===== src/rtl/start_bit_detect.sv =====
// UART receive front end: synchronizes the serial line, qualifies a start bit
// by counting OVERSAMPLE/2 consecutive low samples, and holds recvStart until charRec.
module start_bit_detect #(
  parameter int OVERSAMPLE  = 16,
  parameter int SYNC_STAGES = 2
) (
  input  logic clk,
  input  logic rst,
  input  logic serialIn,
  input  logic charRec,
  output logic recvStart
);

  localparam int HALF = OVERSAMPLE / 2;
  localparam int CW   = $clog2(HALF) + 1;
  localparam logic [CW-1:0] LAST_LOW = CW'(HALF - 1);

  typedef enum logic [1:0] {
    IDLE    = 2'b00,
    VERIFY  = 2'b01,
    RECEIVE = 2'b10
  } state_t;

  logic [SYNC_STAGES-1:0] r_sync;
  logic [SYNC_STAGES-1:0] r_fill;
  state_t                 r_state;
  logic [CW-1:0]          r_cnt;
  logic                   r_armed;
  logic                   r_recv;

  logic w_s;
  logic w_s_valid;

  assign w_s       = r_sync[SYNC_STAGES-1];
  // The reset value of the synchronizer is not a real line sample, so it must
  // not arm the detector; r_fill marks when s carries a sample taken after reset.
  assign w_s_valid = r_fill[SYNC_STAGES-1];
  assign recvStart = r_recv;

  always_ff @(posedge clk) begin
    if (!rst) begin
      r_sync <= '1;
      r_fill <= '0;
    end else begin
      r_sync <= {r_sync[SYNC_STAGES-2:0], serialIn};
      r_fill <= {r_fill[SYNC_STAGES-2:0], 1'b1};
    end
  end

  always_ff @(posedge clk) begin
    if (!rst) begin
      r_state <= IDLE;
      r_cnt   <= '0;
      r_armed <= 1'b0;
      r_recv  <= 1'b0;
    end else begin
      case (r_state)
        IDLE: begin
          if (w_s && w_s_valid) begin
            r_armed <= 1'b1;
          end else if (!w_s && r_armed) begin
            r_state <= VERIFY;
            r_cnt   <= CW'(1);
          end
        end
        VERIFY: begin
          if (w_s) begin
            r_state <= IDLE;
            r_cnt   <= '0;
          end else if (r_cnt == LAST_LOW) begin
            r_state <= RECEIVE;
            r_cnt   <= '0;
            r_armed <= 1'b0;
            r_recv  <= 1'b1;
          end else begin
            r_cnt <= r_cnt + CW'(1);
          end
        end
        RECEIVE: begin
          if (charRec) begin
            r_state <= IDLE;
            r_recv  <= 1'b0;
          end
        end
        default: begin
          r_state <= IDLE;
          r_cnt   <= '0;
          r_armed <= 1'b0;
          r_recv  <= 1'b0;
        end
      endcase
    end
  end

endmodule


===== config.mk =====
export PLATFORM = ihp-sg13g2
export DESIGN_NAME = start_bit_detect
export DESIGN_NICKNAME = d
export VERILOG_FILES = /design/src/rtl/start_bit_detect.sv
export SDC_FILE = /design/constraint.sdc
export NUM_CORES = 1
export LEC_CHECK = 0
export BUFFER_PORTS_ARGS = -buffer_cell sg13g2_buf_2
export CAP_MARGIN = 15
export CELL_PAD_IN_SITES_DETAIL_PLACEMENT = 0
export CELL_PAD_IN_SITES_GLOBAL_PLACEMENT = 1
export CORE_AREA = 20 20 83 86
export CTS_CLUSTER_DIAMETER = 40
export DETAILED_ROUTE_END_ITERATION = 10
export DIE_AREA = 0 0 103 106
export GPL_ROUTABILITY_DRIVEN = 1
export PLACE_DENSITY_LB_ADDON = 0.05
export REMOVE_ABC_BUFFERS = 1
export SETUP_SLACK_MARGIN = 0.1
export SLEW_MARGIN = 0
export SYNTH_ARGS = -nofsm -noshare
export SYNTH_HDL_FRONTEND = slang
export SYNTH_SLANG_ARGS = --single-unit

===== constraint.sdc =====
create_clock -name clk -period 0.8 [get_ports clk]
set_input_delay 0.2 -clock clk [delete_from_list [all_inputs] [get_ports clk]]
set_output_delay 0.2 -clock clk [all_outputs]
set_load 0.02 [all_outputs]

# After elaboration in Yosys (flattened, before gate mapping)
# Cells that the tools add are included.
[word_totals]
register_bits = 12
input_bits = 4
out_inout_bits = 1
wordCells = 48
[op_classes]
n_addsub = 1
n_eq_ne = 10
mux = 20
n_bitwise = 2
n_reduce_logical = 8
[op_table]
columns = ["cell", "n"]
rows = [
  ["4-bit 2-to-1 mux", 4],
  ["2-bit inequality test (second input constant)", 6],
  ["4-bit case mux with 3 select lines", 1],
  ["4-bit AND reduction", 3],
  ["2-bit 2-to-1 mux", 5],
  ["1-bit 2-to-1 mux", 7],
  ["1-bit case mux with 3 select lines", 2],
  ["2-bit case mux with 3 select lines", 1],
  ["4-bit by 1-bit adder with 4-bit output (second input constant)", 1],
  ["4-bit by 3-bit == test with 1-bit output (second input constant)", 1],
  ["3-bit inequality test (second input constant)", 1],
  ["3-bit AND reduction", 1],
  ["2-bit by 1-bit == test with 1-bit output (second input constant)", 1],
  ["2-bit == test (second input constant)", 1],
  ["1-bit logical AND", 2],
  ["2-bit logical NOT", 1],
  ["1-bit inverter", 2],
  ["1-bit logical NOT", 1],
]

# Depth between registers and ports, before layout
# Gate-level depths: netlist of the first run.
[depth]
word_depth = 5
depth_mapped = 4
depth_no_buf = 4

# Worst setup path after synthesis of the first run
# No wires, ideal clock.
[synth_path]
kind = "reg-to-reg"
from = "register r_cnt[0]"
to = "register r_armed"
setup_time_ns = 0.119
arrival_time_ns = 0.582
required_ns = 0.681
path_slack_ns = 0.099
stages_incl_launch_ff = 5
n_path_buf = 0
period_less_slack_ns = 0.701
cell_sequence = "dfrbpq_1 > nand3_1 > nor3_2 > nor3_1 > or2_1"
[synth_via]
elab_chain_cells = 3
[synth_rtl]
columns = ["element", "line", "source"]
rows = [
  ["start, declared", "27", "logic [CW-1:0] r_cnt;"],
  ["start signal, assigned", "76", "r_cnt <= r_cnt + CW'(1);"],
  ["4-bit by 3-bit == test with 1-bit output", "70", "end else if (r_cnt == LAST_LOW) begin"],
  ["2-bit inequality test (no line)", "--", ""],
  ["4-bit AND reduction (no line)", "--", ""],
  ["end signal, assigned", "60", "r_armed <= 1'b1;"],
  ["end signal, assigned", "73", "r_armed <= 1'b0;"],
  ["end signal, assigned", "88", "r_armed <= 1'b0;"],
  ["end, declared", "28", "logic r_armed;"],
]
# No other way between the ends.
# A chain may end at the register's enable or synchronous reset.

# Worst setup path in the final report of the first run
[layout_path]
from = "register r_cnt[1]"
to = "register r_armed"
# Same word-level chain as after synthesis.

==> reports/summary.txt, run 1 <==
Final Hold Vio Count -> 0
Leak Pwr -> 163 nW
Clock Latency Late Sink -> 0.17 ns
Max transition margin -> 93.9%
Layout fillers -> 259
Setup TNS -> 0 ns
Commonest cells in the netlist -> dfrbpq_1, nor2_1, a21oi_1, a22oi_1, nor3_1
GRT Total Usage -> 1.99%
Hold Crit Class -> in2reg
Ant. Diodes -> 0
Final worst slack -> 0.0416 ns
#FFs+latches synth -> 12
Cell count of the worst reg-to-reg path -> 4
Total CTS buffers -> 3
Largest area contributor in the netlist -> dfrbpq_1
Placer congestion estimate -> 0.469
Clk sinks -> 12
Critical path's largest stage delay -> 0.21 ns
Initial DRC Count -> 21
Synth Warn # -> 1
IO Count -> 5
Via count -> 372
Initial Utilization -> 25.1%
Mapped Cells -> 50
Fmax -> 1320 MHz
CP dominant cell by count -> nor3_2
Largest net degree at the start of global routing -> 7
Setup Skew -> 0.00203 ns
Worst endpoint required time -> 0.86 ns
CTS tree -> built
Pwr/cell area -> 889 nW/um^2
ANT nets after route -> 0
Clk slew on worst S/H paths -> 0.07 ns
Part of the Yosys area used for sequential elements -> 62.0%
Unrepaired setup endpoints after global routing -> true
Netlist cell types -> 19
Period minus WS final -> 0.758 ns
Share of cells above drive strength 1 -> 27.8%
Crit Path Class -> reg2reg
Core region area -> 3770 sq um
Synth Area per Inst -> 19.0 sq um
DRC Markers -> 0
Longest Clk Path Bufs -> 2
Port Buffer Count -> 4
Well Taps -> 0
Critical path depth -> 4
CP max FO -> 3
Drt total wl -> 1400 um
Synth top area cells -> dfrbpq_1, nor2_1, a22oi_1, a21oi_1, nor3_1
End of the critical path -> r_armed
Max-fanout violation count -> 0
Final Power -> 1.07 mW
Cell Rows -> 16
Initial antenna violation count -> 0
H-tree depth -> 1
Vias in the first global route -> 394
Buf/Inv on CP -> 0
Area growth, synth to finish -> 27.2%
Cell with the most instances after synthesis -> dfrbpq_1
Worst Tran Pin Value -> 0.154 ns
Critical path arrival -> 0.82 ns
GRT Residual Overflow -> 0
Top FF cell, synth -> dfrbpq_1
Vias per cell -> 4.71
Final setup vio count -> 0
Drt pass-1 iters -> 2
Fin crit share -> 94.8%
Worst setup path start -> r_cnt[1]
Layout Nets -> 85
Peak VDD IR -> 3.88 mV
Delay-heaviest family, CP -> simple AND/OR/NAND/NOR gates
Die extent in x -> 103 um
WL per Instance -> 17.8 um
Slew Viols, Final -> 0
Status -> completed
R2r setup slk -> 0.04 ns
Crit start category -> flip-flop
Placement Setup Slack -> 0.0439 ns
Worst setup EP type -> flip-flop
R2R Path Start -> r_cnt[1]
Mapped cell area -> 949 sq um
Post-synth top area share -> 62.0%
Clock root cell -> buf_2
MaxCap Viol Count -> 0
Hpwl dp -> 1070 um
Die H -> 106 um
Reg2reg end -> r_armed
First-pass GRT wire length -> 2170 um
Slowest CP cell -> dfrbpq_2
Worst-path cell chain -> nand3_1, nor3_2, nor3_2, or2_1
Die Area -> 10900 sq um
[worst register-to-register path: cells and delay by family (launching register included)]
| kind | cells | stage delay [ns] |
|---|---|---|
| flops | 1 | 0.21 |
| simple gates | 4 | 0.45 |
[timing repair]
| item | 4_1_cts | 5_1_grt |
|---|---|---|
| setup buffers | 4 | 2 |
| endpoints found under the setup margin | 7 | 8 |
| gates resized for setup | 5 | 5 |
| hold buffers | 0 | 0 |
| pin swaps | 1 | 4 |
[kinds of logic after synthesis]
logic type	after synthesis	share of synthesized area (%)
xor gates and xnor gates	2	3.06
and+or+nand+nor	22	20.7
DFF	12	62.0
muxes	1	2.10
other	1	0.765
buffers and inverters	2	1.15
AOI/OAI and AO/OA	10	10.3
[layout by cell type (no fill, tap or decap), types with 3 or more instances in the layout]
| cell type | instances |
|---|---|
| dfrbpq_2 | 4 |
| buf_2 | 9 |
| nor2_2 | 3 |
| dfrbpq_1 | 8 |
| tiehi | 12 |
| buf_1 | 9 |
| nor2_1 | 5 |
| a22oi_1 | 4 |
[sequential cells by signal, indices dropped and copies added (netlist names)]
register and flops:
r_state 2, recvStart 1, r_fill 2, r_armed 1
r_sync 2, r_cnt 4
[metrics by stage]
step	utilization (%)	cells	area, sq um	hold slack, ns
global route	32.0	79	1210	0.134
global placement	29.2	70	1100	0.251
floorplan	-	61	1030	0.232
finish	32.0	79	1210	0.151
CTS	31.1	77	1170	0.143
detailed placement	29.2	70	1100	0.254
[layout make-up]
cell class / count / area (sq um) / share of cell area [%]
clock buffer: 3 / 27.2 / 2.26
inverter: 2 / 10.9 / 0.902
multi-input combinational: 35 / 367 / 30.4
sequential: 12 / 595 / 49.3
tie: 12 / 87.1 / 7.22
timing repair buffer: 15 / 120 / 9.92
[how the worst min path moves through the flow]
stage / start / to / slack [ns] / cells after the start
after floorplan: rst / r_fill[0] / 0.23 / 0
after global placement: r_fill[0] / r_fill[1] / 0.25 / 1
after detailed placement: r_fill[0] / r_fill[1] / 0.25 / 1
after CTS: rst / r_fill[0] / 0.14 / 1
after global routing: rst / r_fill[0] / 0.13 / 1
final: rst / r_fill[0] / 0.15 / 1
[metal layers]
layer | track usage (%) | vias to the layer above | wire length, um
Metal5 | 0 | - | 0
Metal1 | - | 228 | -
Metal4 | 0 | 0 | 0
Metal3 | 2.90 | 0 | 593
Metal2 | 5.47 | 144 | 811
[power breakdown]
group	internal [mW]	total, mW	switching [mW]
clock	0.0752	0.196	0.121
combinational	0.0235	0.0503	0.0269
sequential	0.818	0.827	0.00893
(Power assumes the default switching activity.)
==> inputs of run 2 (changes only) <==
--- a/config.mk
+++ b/config.mk
@@ -17,7 +17,7 @@
 export PLACE_DENSITY_LB_ADDON = 0.05
 export REMOVE_ABC_BUFFERS = 1
 export SETUP_SLACK_MARGIN = 0.1
-export SLEW_MARGIN = 0
+export SLEW_MARGIN = 20
 export SYNTH_ARGS = -nofsm -noshare
 export SYNTH_HDL_FRONTEND = slang
 export SYNTH_SLANG_ARGS = --single-unit
==> constraint.sdc (replaced) <==
create_clock -name clk -period 0.8 [get_ports clk]
set_input_delay 0.08 -clock clk [delete_from_list [all_inputs] [get_ports clk]]
set_output_delay 0.08 -clock clk [all_outputs]
set_load 0.02 [all_outputs]
==> reports/summary.txt, run 2 (synthesized netlist as in run 1, its figures left out) <==
Setup TNS -> 0 ns
Largest net degree at the start of global routing -> 7
R2r setup slk -> 0.06 ns
Leak Pwr -> 164 nW
Worst endpoint required time -> 0.87 ns
Die H -> 106 um
Total CTS buffers -> 3
First-pass GRT wire length -> 2280 um
Hold Path Depth -> 1
Grt Metal2 use -> 5.52%
Most used routing layer -> Metal2
Cell Rows -> 16
Pwr/cell area -> 908 nW/um^2
Final setup vio count -> 0
Clk sinks -> 12
Initial Utilization -> 25.1%
Hpwl dp -> 1080 um
DRC Markers -> 0
Flip-flop count of the largest register after layout -> 4
Fmax -> 1340 MHz
Critical path's largest stage delay -> 0.20 ns
Final non-filler cell total -> 77
Max transition margin -> 93.6%
Layout Nets -> 83
Peak VDD IR -> 4.99 mV
Longest Clk Path Bufs -> 2
ANT nets after route -> 0
Die Area -> 10900 sq um
Cell count of the worst reg-to-reg path -> 4
Crit Path Class -> reg2reg
CP max FO -> 3
Buf/Inv on CP -> 0
Period minus WS final -> 0.745 ns
Worst Tran Pin Value -> 0.160 ns
Share of cells above drive strength 1 -> 26.0%
Placement Setup Slack -> 0.0425 ns
IO Count -> 5
Worst setup EP type -> flip-flop
WL per Instance -> 18.3 um
Delay-heaviest family, CP -> simple AND/OR/NAND/NOR gates
MaxCap Viol Count -> 0
Via count -> 379
H-tree depth -> 1
Critical path arrival -> 0.81 ns
Port Buffer Count -> 4
Placed cells -> 70
Cts hold-fix bufs -> 0
Final Power -> 1.07 mW
Clock root cell -> buf_2
Ant. Diodes -> 0
Setup Skew -> 0.000200 ns
Initial DRC Count -> 22
Placer congestion estimate -> 0.469
Unrepaired setup endpoints after global routing -> true
Slew Viols, Final -> 0
Die extent in x -> 103 um
R2R Path Start -> r_cnt[0]
GRT Total Usage -> 2.06%
Drt pass-1 iters -> 4
Final worst slack -> 0.0550 ns
Hold EP -> r_fill[0]
Max-fanout violation count -> 0
GRT Residual Overflow -> 0
Well Taps -> 0
Metal4 GRT Util -> 0%
Clk slew on worst S/H paths -> 0.07 ns
Initial antenna violation count -> 0
Clock Latency Late Sink -> 0.17 ns
Core region area -> 3770 sq um
Fin crit share -> 93.1%
Commonest non-fill, non-tap cell in the layout -> tiehi
CTS tree -> built
Hold Crit Class -> in2reg
Slowest CP cell -> dfrbpq_1
Metal3 Use GR -> 3.09%
Worst-path cell chain -> nand3_1, nor3_2, nor3_1, or2_1
Area growth, synth to finish -> 24.7%
Vias per cell -> 4.92
Drt total wl -> 1410 um
Vias in the first global route -> 388
Commonest cells after routing, fill and taps aside -> tiehi, buf_2, buf_1, dfrbpq_1, nor2_1
Crit start category -> flip-flop
Min-delay src -> rst
Status -> completed
Reg2reg end -> r_armed
Worst setup path start -> r_cnt[0]
Final Hold Vio Count -> 0
Largest reg by FF count -> r_cnt
==> run 2: cell type report <==
| cell class | count | area (sq um) |
|---|---|---|
| timing repair buffer | 13 | 103 |
| sequential | 12 | 595 |
| multi-input combinational | 35 | 359 |
| fill | 261 | 2590 |
| inverter | 2 | 10.9 |
| clock buffer | 3 | 27.2 |
| tie | 12 | 87.1 |
==> run 2: worst max path at each step <==
stage | end | slack [ns] | cells past startpoint
after detailed placement | r_cnt[3] | 0.04 | 4
after global placement | r_cnt[3] | 0.02 | 4
after floorplan | r_armed | 0.1 | 4
after CTS | r_armed | 0.07 | 4
after global routing | r_state[1] | 0.009 | 4
final | r_armed | 0.06 | 4
==> run 2: what timing repair did <==
item                       in CTS  in global routing
setup buffers                   4                  0
setup endpoints to repair       7                  8
resized for setup               5                  4
pin swaps                       1                  4
==> run 2: power by group <==
| part | total [mW] | switching (mW) | internal, mW |
|---|---|---|---|
| Sequential | 0.827 | 0.00938 | 0.818 |
| Combinational | 0.0482 | 0.0264 | 0.0218 |
| Clock | 0.198 | 0.123 | 0.0753 |
==> run 2: metrics by stage <==
| step | hold WS (ns) | utilization, % | area (sq um) |
|---|---|---|---|
| 2_1_floorplan | 0.112 | - | 1030 |
| 3_3_place_gp | 0.214 | 29.2 | 1100 |
| 3_5_place_dp | 0.216 | 29.2 | 1100 |
| 4_1_cts | 0.0235 | 31.0 | 1170 |
| 5_1_grt | 0.0162 | 31.3 | 1180 |
| 6_report | 0.0289 | 31.3 | 1180 |
==> run 2: metal layers <==
layer   part of all wire, %  wire [um]  vias up
Metal3                   44        628        4
Metal1                    -          -      223
Metal2                   55        774      152
Metal4                 0.64          9        0
Metal5                    0          0        -
==> run 2: worst reg2reg max path: cells and delay by family, from the launching register on <==
kind / cells / stage delay [ns]
AND/OR/NAND/NOR: 4 / 0.45
flip-flops: 1 / 0.20
==> inputs of run 3 (changes only) <==
--- a/config.mk
+++ b/config.mk
@@ -5,14 +5,15 @@
 export SDC_FILE = /design/constraint.sdc
 export NUM_CORES = 1
 export LEC_CHECK = 0
+export ABC_AREA = 1
 export BUFFER_PORTS_ARGS = -buffer_cell sg13g2_buf_2
 export CAP_MARGIN = 15
 export CELL_PAD_IN_SITES_DETAIL_PLACEMENT = 0
 export CELL_PAD_IN_SITES_GLOBAL_PLACEMENT = 1
-export CORE_AREA = 20 20 83 86
+export CORE_AREA = 24 24 87 90
 export CTS_CLUSTER_DIAMETER = 40
 export DETAILED_ROUTE_END_ITERATION = 10
-export DIE_AREA = 0 0 103 106
+export DIE_AREA = 0 0 111 114
 export GPL_ROUTABILITY_DRIVEN = 1
 export PLACE_DENSITY_LB_ADDON = 0.05
 export REMOVE_ABC_BUFFERS = 1
==> reports/summary.txt, run 3 <==
Largest reg by FF count -> r_cnt
Delay-heaviest family, CP -> simple AND/OR/NAND/NOR gates
Peak VDD IR -> 3.25 mV
Core region area -> 3800 sq um
Total CTS buffers -> 3
Slowest CP cell -> dfrbpq_2
Port Buffer Count -> 4
DRC Markers -> 0
GRT Residual Overflow -> 0
GRT Total Usage -> 2.00%
Synth Warn # -> 1
Vias in the first global route -> 465
Critical path depth -> 5
Buf/Inv on CP -> 1
CP dominant cell by count -> nor3_2
Initial Utilization -> 27.2%
Commonest cells in the netlist -> dfrbpq_1, nand2_1, inv_1, a21oi_1
Worst-path cell chain -> inv_4, nor3_2, nor2b_2, nor2_2, nor3_2
Via count -> 461
Mapped Cells -> 62
CTS tree -> built
Worst Tran Pin Value -> 0.219 ns
Fmax -> 1250 MHz
Synth top area cells -> dfrbpq_1, a21oi_1, nand2_1, inv_1, nor3_2
Die Area -> 12700 sq um
Post-route cell area -> 1300 sq um
Die H -> 114 um
Vias per cell -> 5.07
Drt pass-1 iters -> 3
Worst setup EP type -> flip-flop
Top FF cell, synth -> dfrbpq_1
Critical path's largest stage delay -> 0.21 ns
Slew Viols, Final -> 0
Synth Area per Inst -> 16.7 sq um
Placed cells -> 82
Clock root cell -> buf_2
Clk slew on worst S/H paths -> 0.07 ns
MaxCap Viol Count -> 0
Layout fillers -> 260
Die extent in x -> 111 um
Part of the Yosys area used for sequential elements -> 56.8%
ANT nets after route -> 0
Commonest non-fill, non-tap cell in the layout -> tiehi
Hold Path Depth -> 1
Crit start category -> flip-flop
H-tree depth -> 1
Period minus WS final -> 0.799 ns
Largest net degree at the start of global routing -> 9
Hpwl dp -> 1150 um
Mapped cell area -> 1030 sq um
Placer congestion estimate -> 0.463
IO Count -> 5
Well Taps -> 0
Initial antenna violation count -> 0
Area growth, synth to finish -> 26.0%
Longest Clk Path Bufs -> 2
Pwr/cell area -> 808 nW/um^2
First-pass GRT wire length -> 2630 um
Max transition margin -> 91.3%
Cell with the most instances after synthesis -> dfrbpq_1
Initial DRC Count -> 30
Netlist cell types -> 19
Setup Skew -> 0.00422 ns
Flip-flop count of the largest register after layout -> 4
Status -> completed
Worst endpoint required time -> 0.84 ns
WL per Instance -> 17.8 um
Critical path arrival -> 0.84 ns
Setup TNS -> 0 ns
Clk sinks -> 12
Clock Latency Late Sink -> 0.17 ns
Max-fanout violation count -> 0
Commonest cells after routing, fill and taps aside -> tiehi, inv_1, buf_2, buf_1
Largest area contributor in the netlist -> dfrbpq_1
Leak Pwr -> 159 nW
Unrepaired setup endpoints after global routing -> true
Final Power -> 1.05 mW
Ant. Diodes -> 0
CP max FO -> 5
Layout Nets -> 97
Final setup vio count -> 0
Fin crit share -> 99.8%
Final non-filler cell total -> 91
Cell Rows -> 16
Drt total wl -> 1620 um
Cell count of the worst reg-to-reg path -> 5
Share of cells above drive strength 1 -> 33.0%
Placed instance area -> 1190 sq um
Hold Crit Class -> in2reg
#FFs+latches synth -> 12
Post-synth top area share -> 56.8%
Crit Path Class -> reg2reg
Cts hold-fix bufs -> 0
Final Hold Vio Count -> 0
-- run 3: changes by cell type in the layout (fill, tap and decap cells not counted), moves of 2 or more --
| cell | delta |
|---|---|
| or2_1 | -2 |
| nand3_1 | +2 |
| nor3_1 | -3 |
| nor2_2 | -2 |
| nand2_1 | +5 |
| nand2_2 | +4 |
| nor3_2 | +3 |
| a21oi_1 | +4 |
| nor2b_2 | +3 |
| inv_1 | +7 |
| nor2_1 | -3 |
| a22oi_1 | -4 |
-- run 3: routing by layer --
metal / track usage (%) / vias to the layer above / routed length (um)
Metal1: - / 255 / -
Metal2: 4.86 / 200 / 821
Metal3: 3.32 / 6 / 766
Metal4: 0 / 0 / 31
Metal5: 0 / - / 0
-- run 3: worst reg2reg max path: cells and delay by family, from the launching register on --
family,cells,stage delay (ns)
and+or+nand+nor,4,0.44
buffers and inverters,1,0.03
DFF,1,0.21
-- run 3: path summary, 6_finish.rpt --
check	from	slack (ns)	end
hold reg to reg	r_fill[0]	0.27	r_fill[1]
hold / removal	rst	0.02	r_fill[0]
setup / recovery	r_state[0]	0.001	r_cnt[3]
setup reg to reg	r_state[0]	0.001	r_cnt[3]
-- run 3: logic make-up (layout without fill, tap and decap cells) --
logic type	count (synthesis)	after routing	share of synthesized area (%)
AO/OA/AOI/OAI	11	11	10.7
buffers and inverters	10	28	5.79
flip-flops	12	12	56.8
other	1	12	0.702
AND/OR/NAND/NOR	28	28	26.0
-- run 3: layout make-up --
class / count / area (sq um) / share of cell area [%]
Sequential cell: 12 / 597 / 45.8
Multi-Input combinational cell: 39 / 412 / 31.6
Timing Repair Buffer: 15 / 120 / 9.19
Tie cell: 12 / 87.1 / 6.69
Inverter: 10 / 59.9 / 4.60
Clock buffer: 3 / 27.2 / 2.09
-- run 3: stage by stage --
step | worst slack (ns) | util (%) | hold WS (ns)
after floorplan | 0.0360 | - | 0.112
after global placement | -0.00692 | 31.2 | 0.203
after detailed placement | 0.00486 | 31.2 | 0.208
after CTS | -0.00127 | 33.1 | 0.0141
after global routing | -0.0434 | 34.3 | 0.00297
final | 0.00130 | 34.3 | 0.0248
-- run 3: power breakdown --
part           switching (mW)  internal (mW)
clock network           0.120         0.0752
logic                  0.0247         0.0177
registers             0.00397          0.811
-- run 3: repair_timing --
action | CTS | global route
pin swaps | 6 | 3
setup buffers | 4 | 2
gates resized for setup | 5 | 9
setup endpoints to repair | 8 | 8
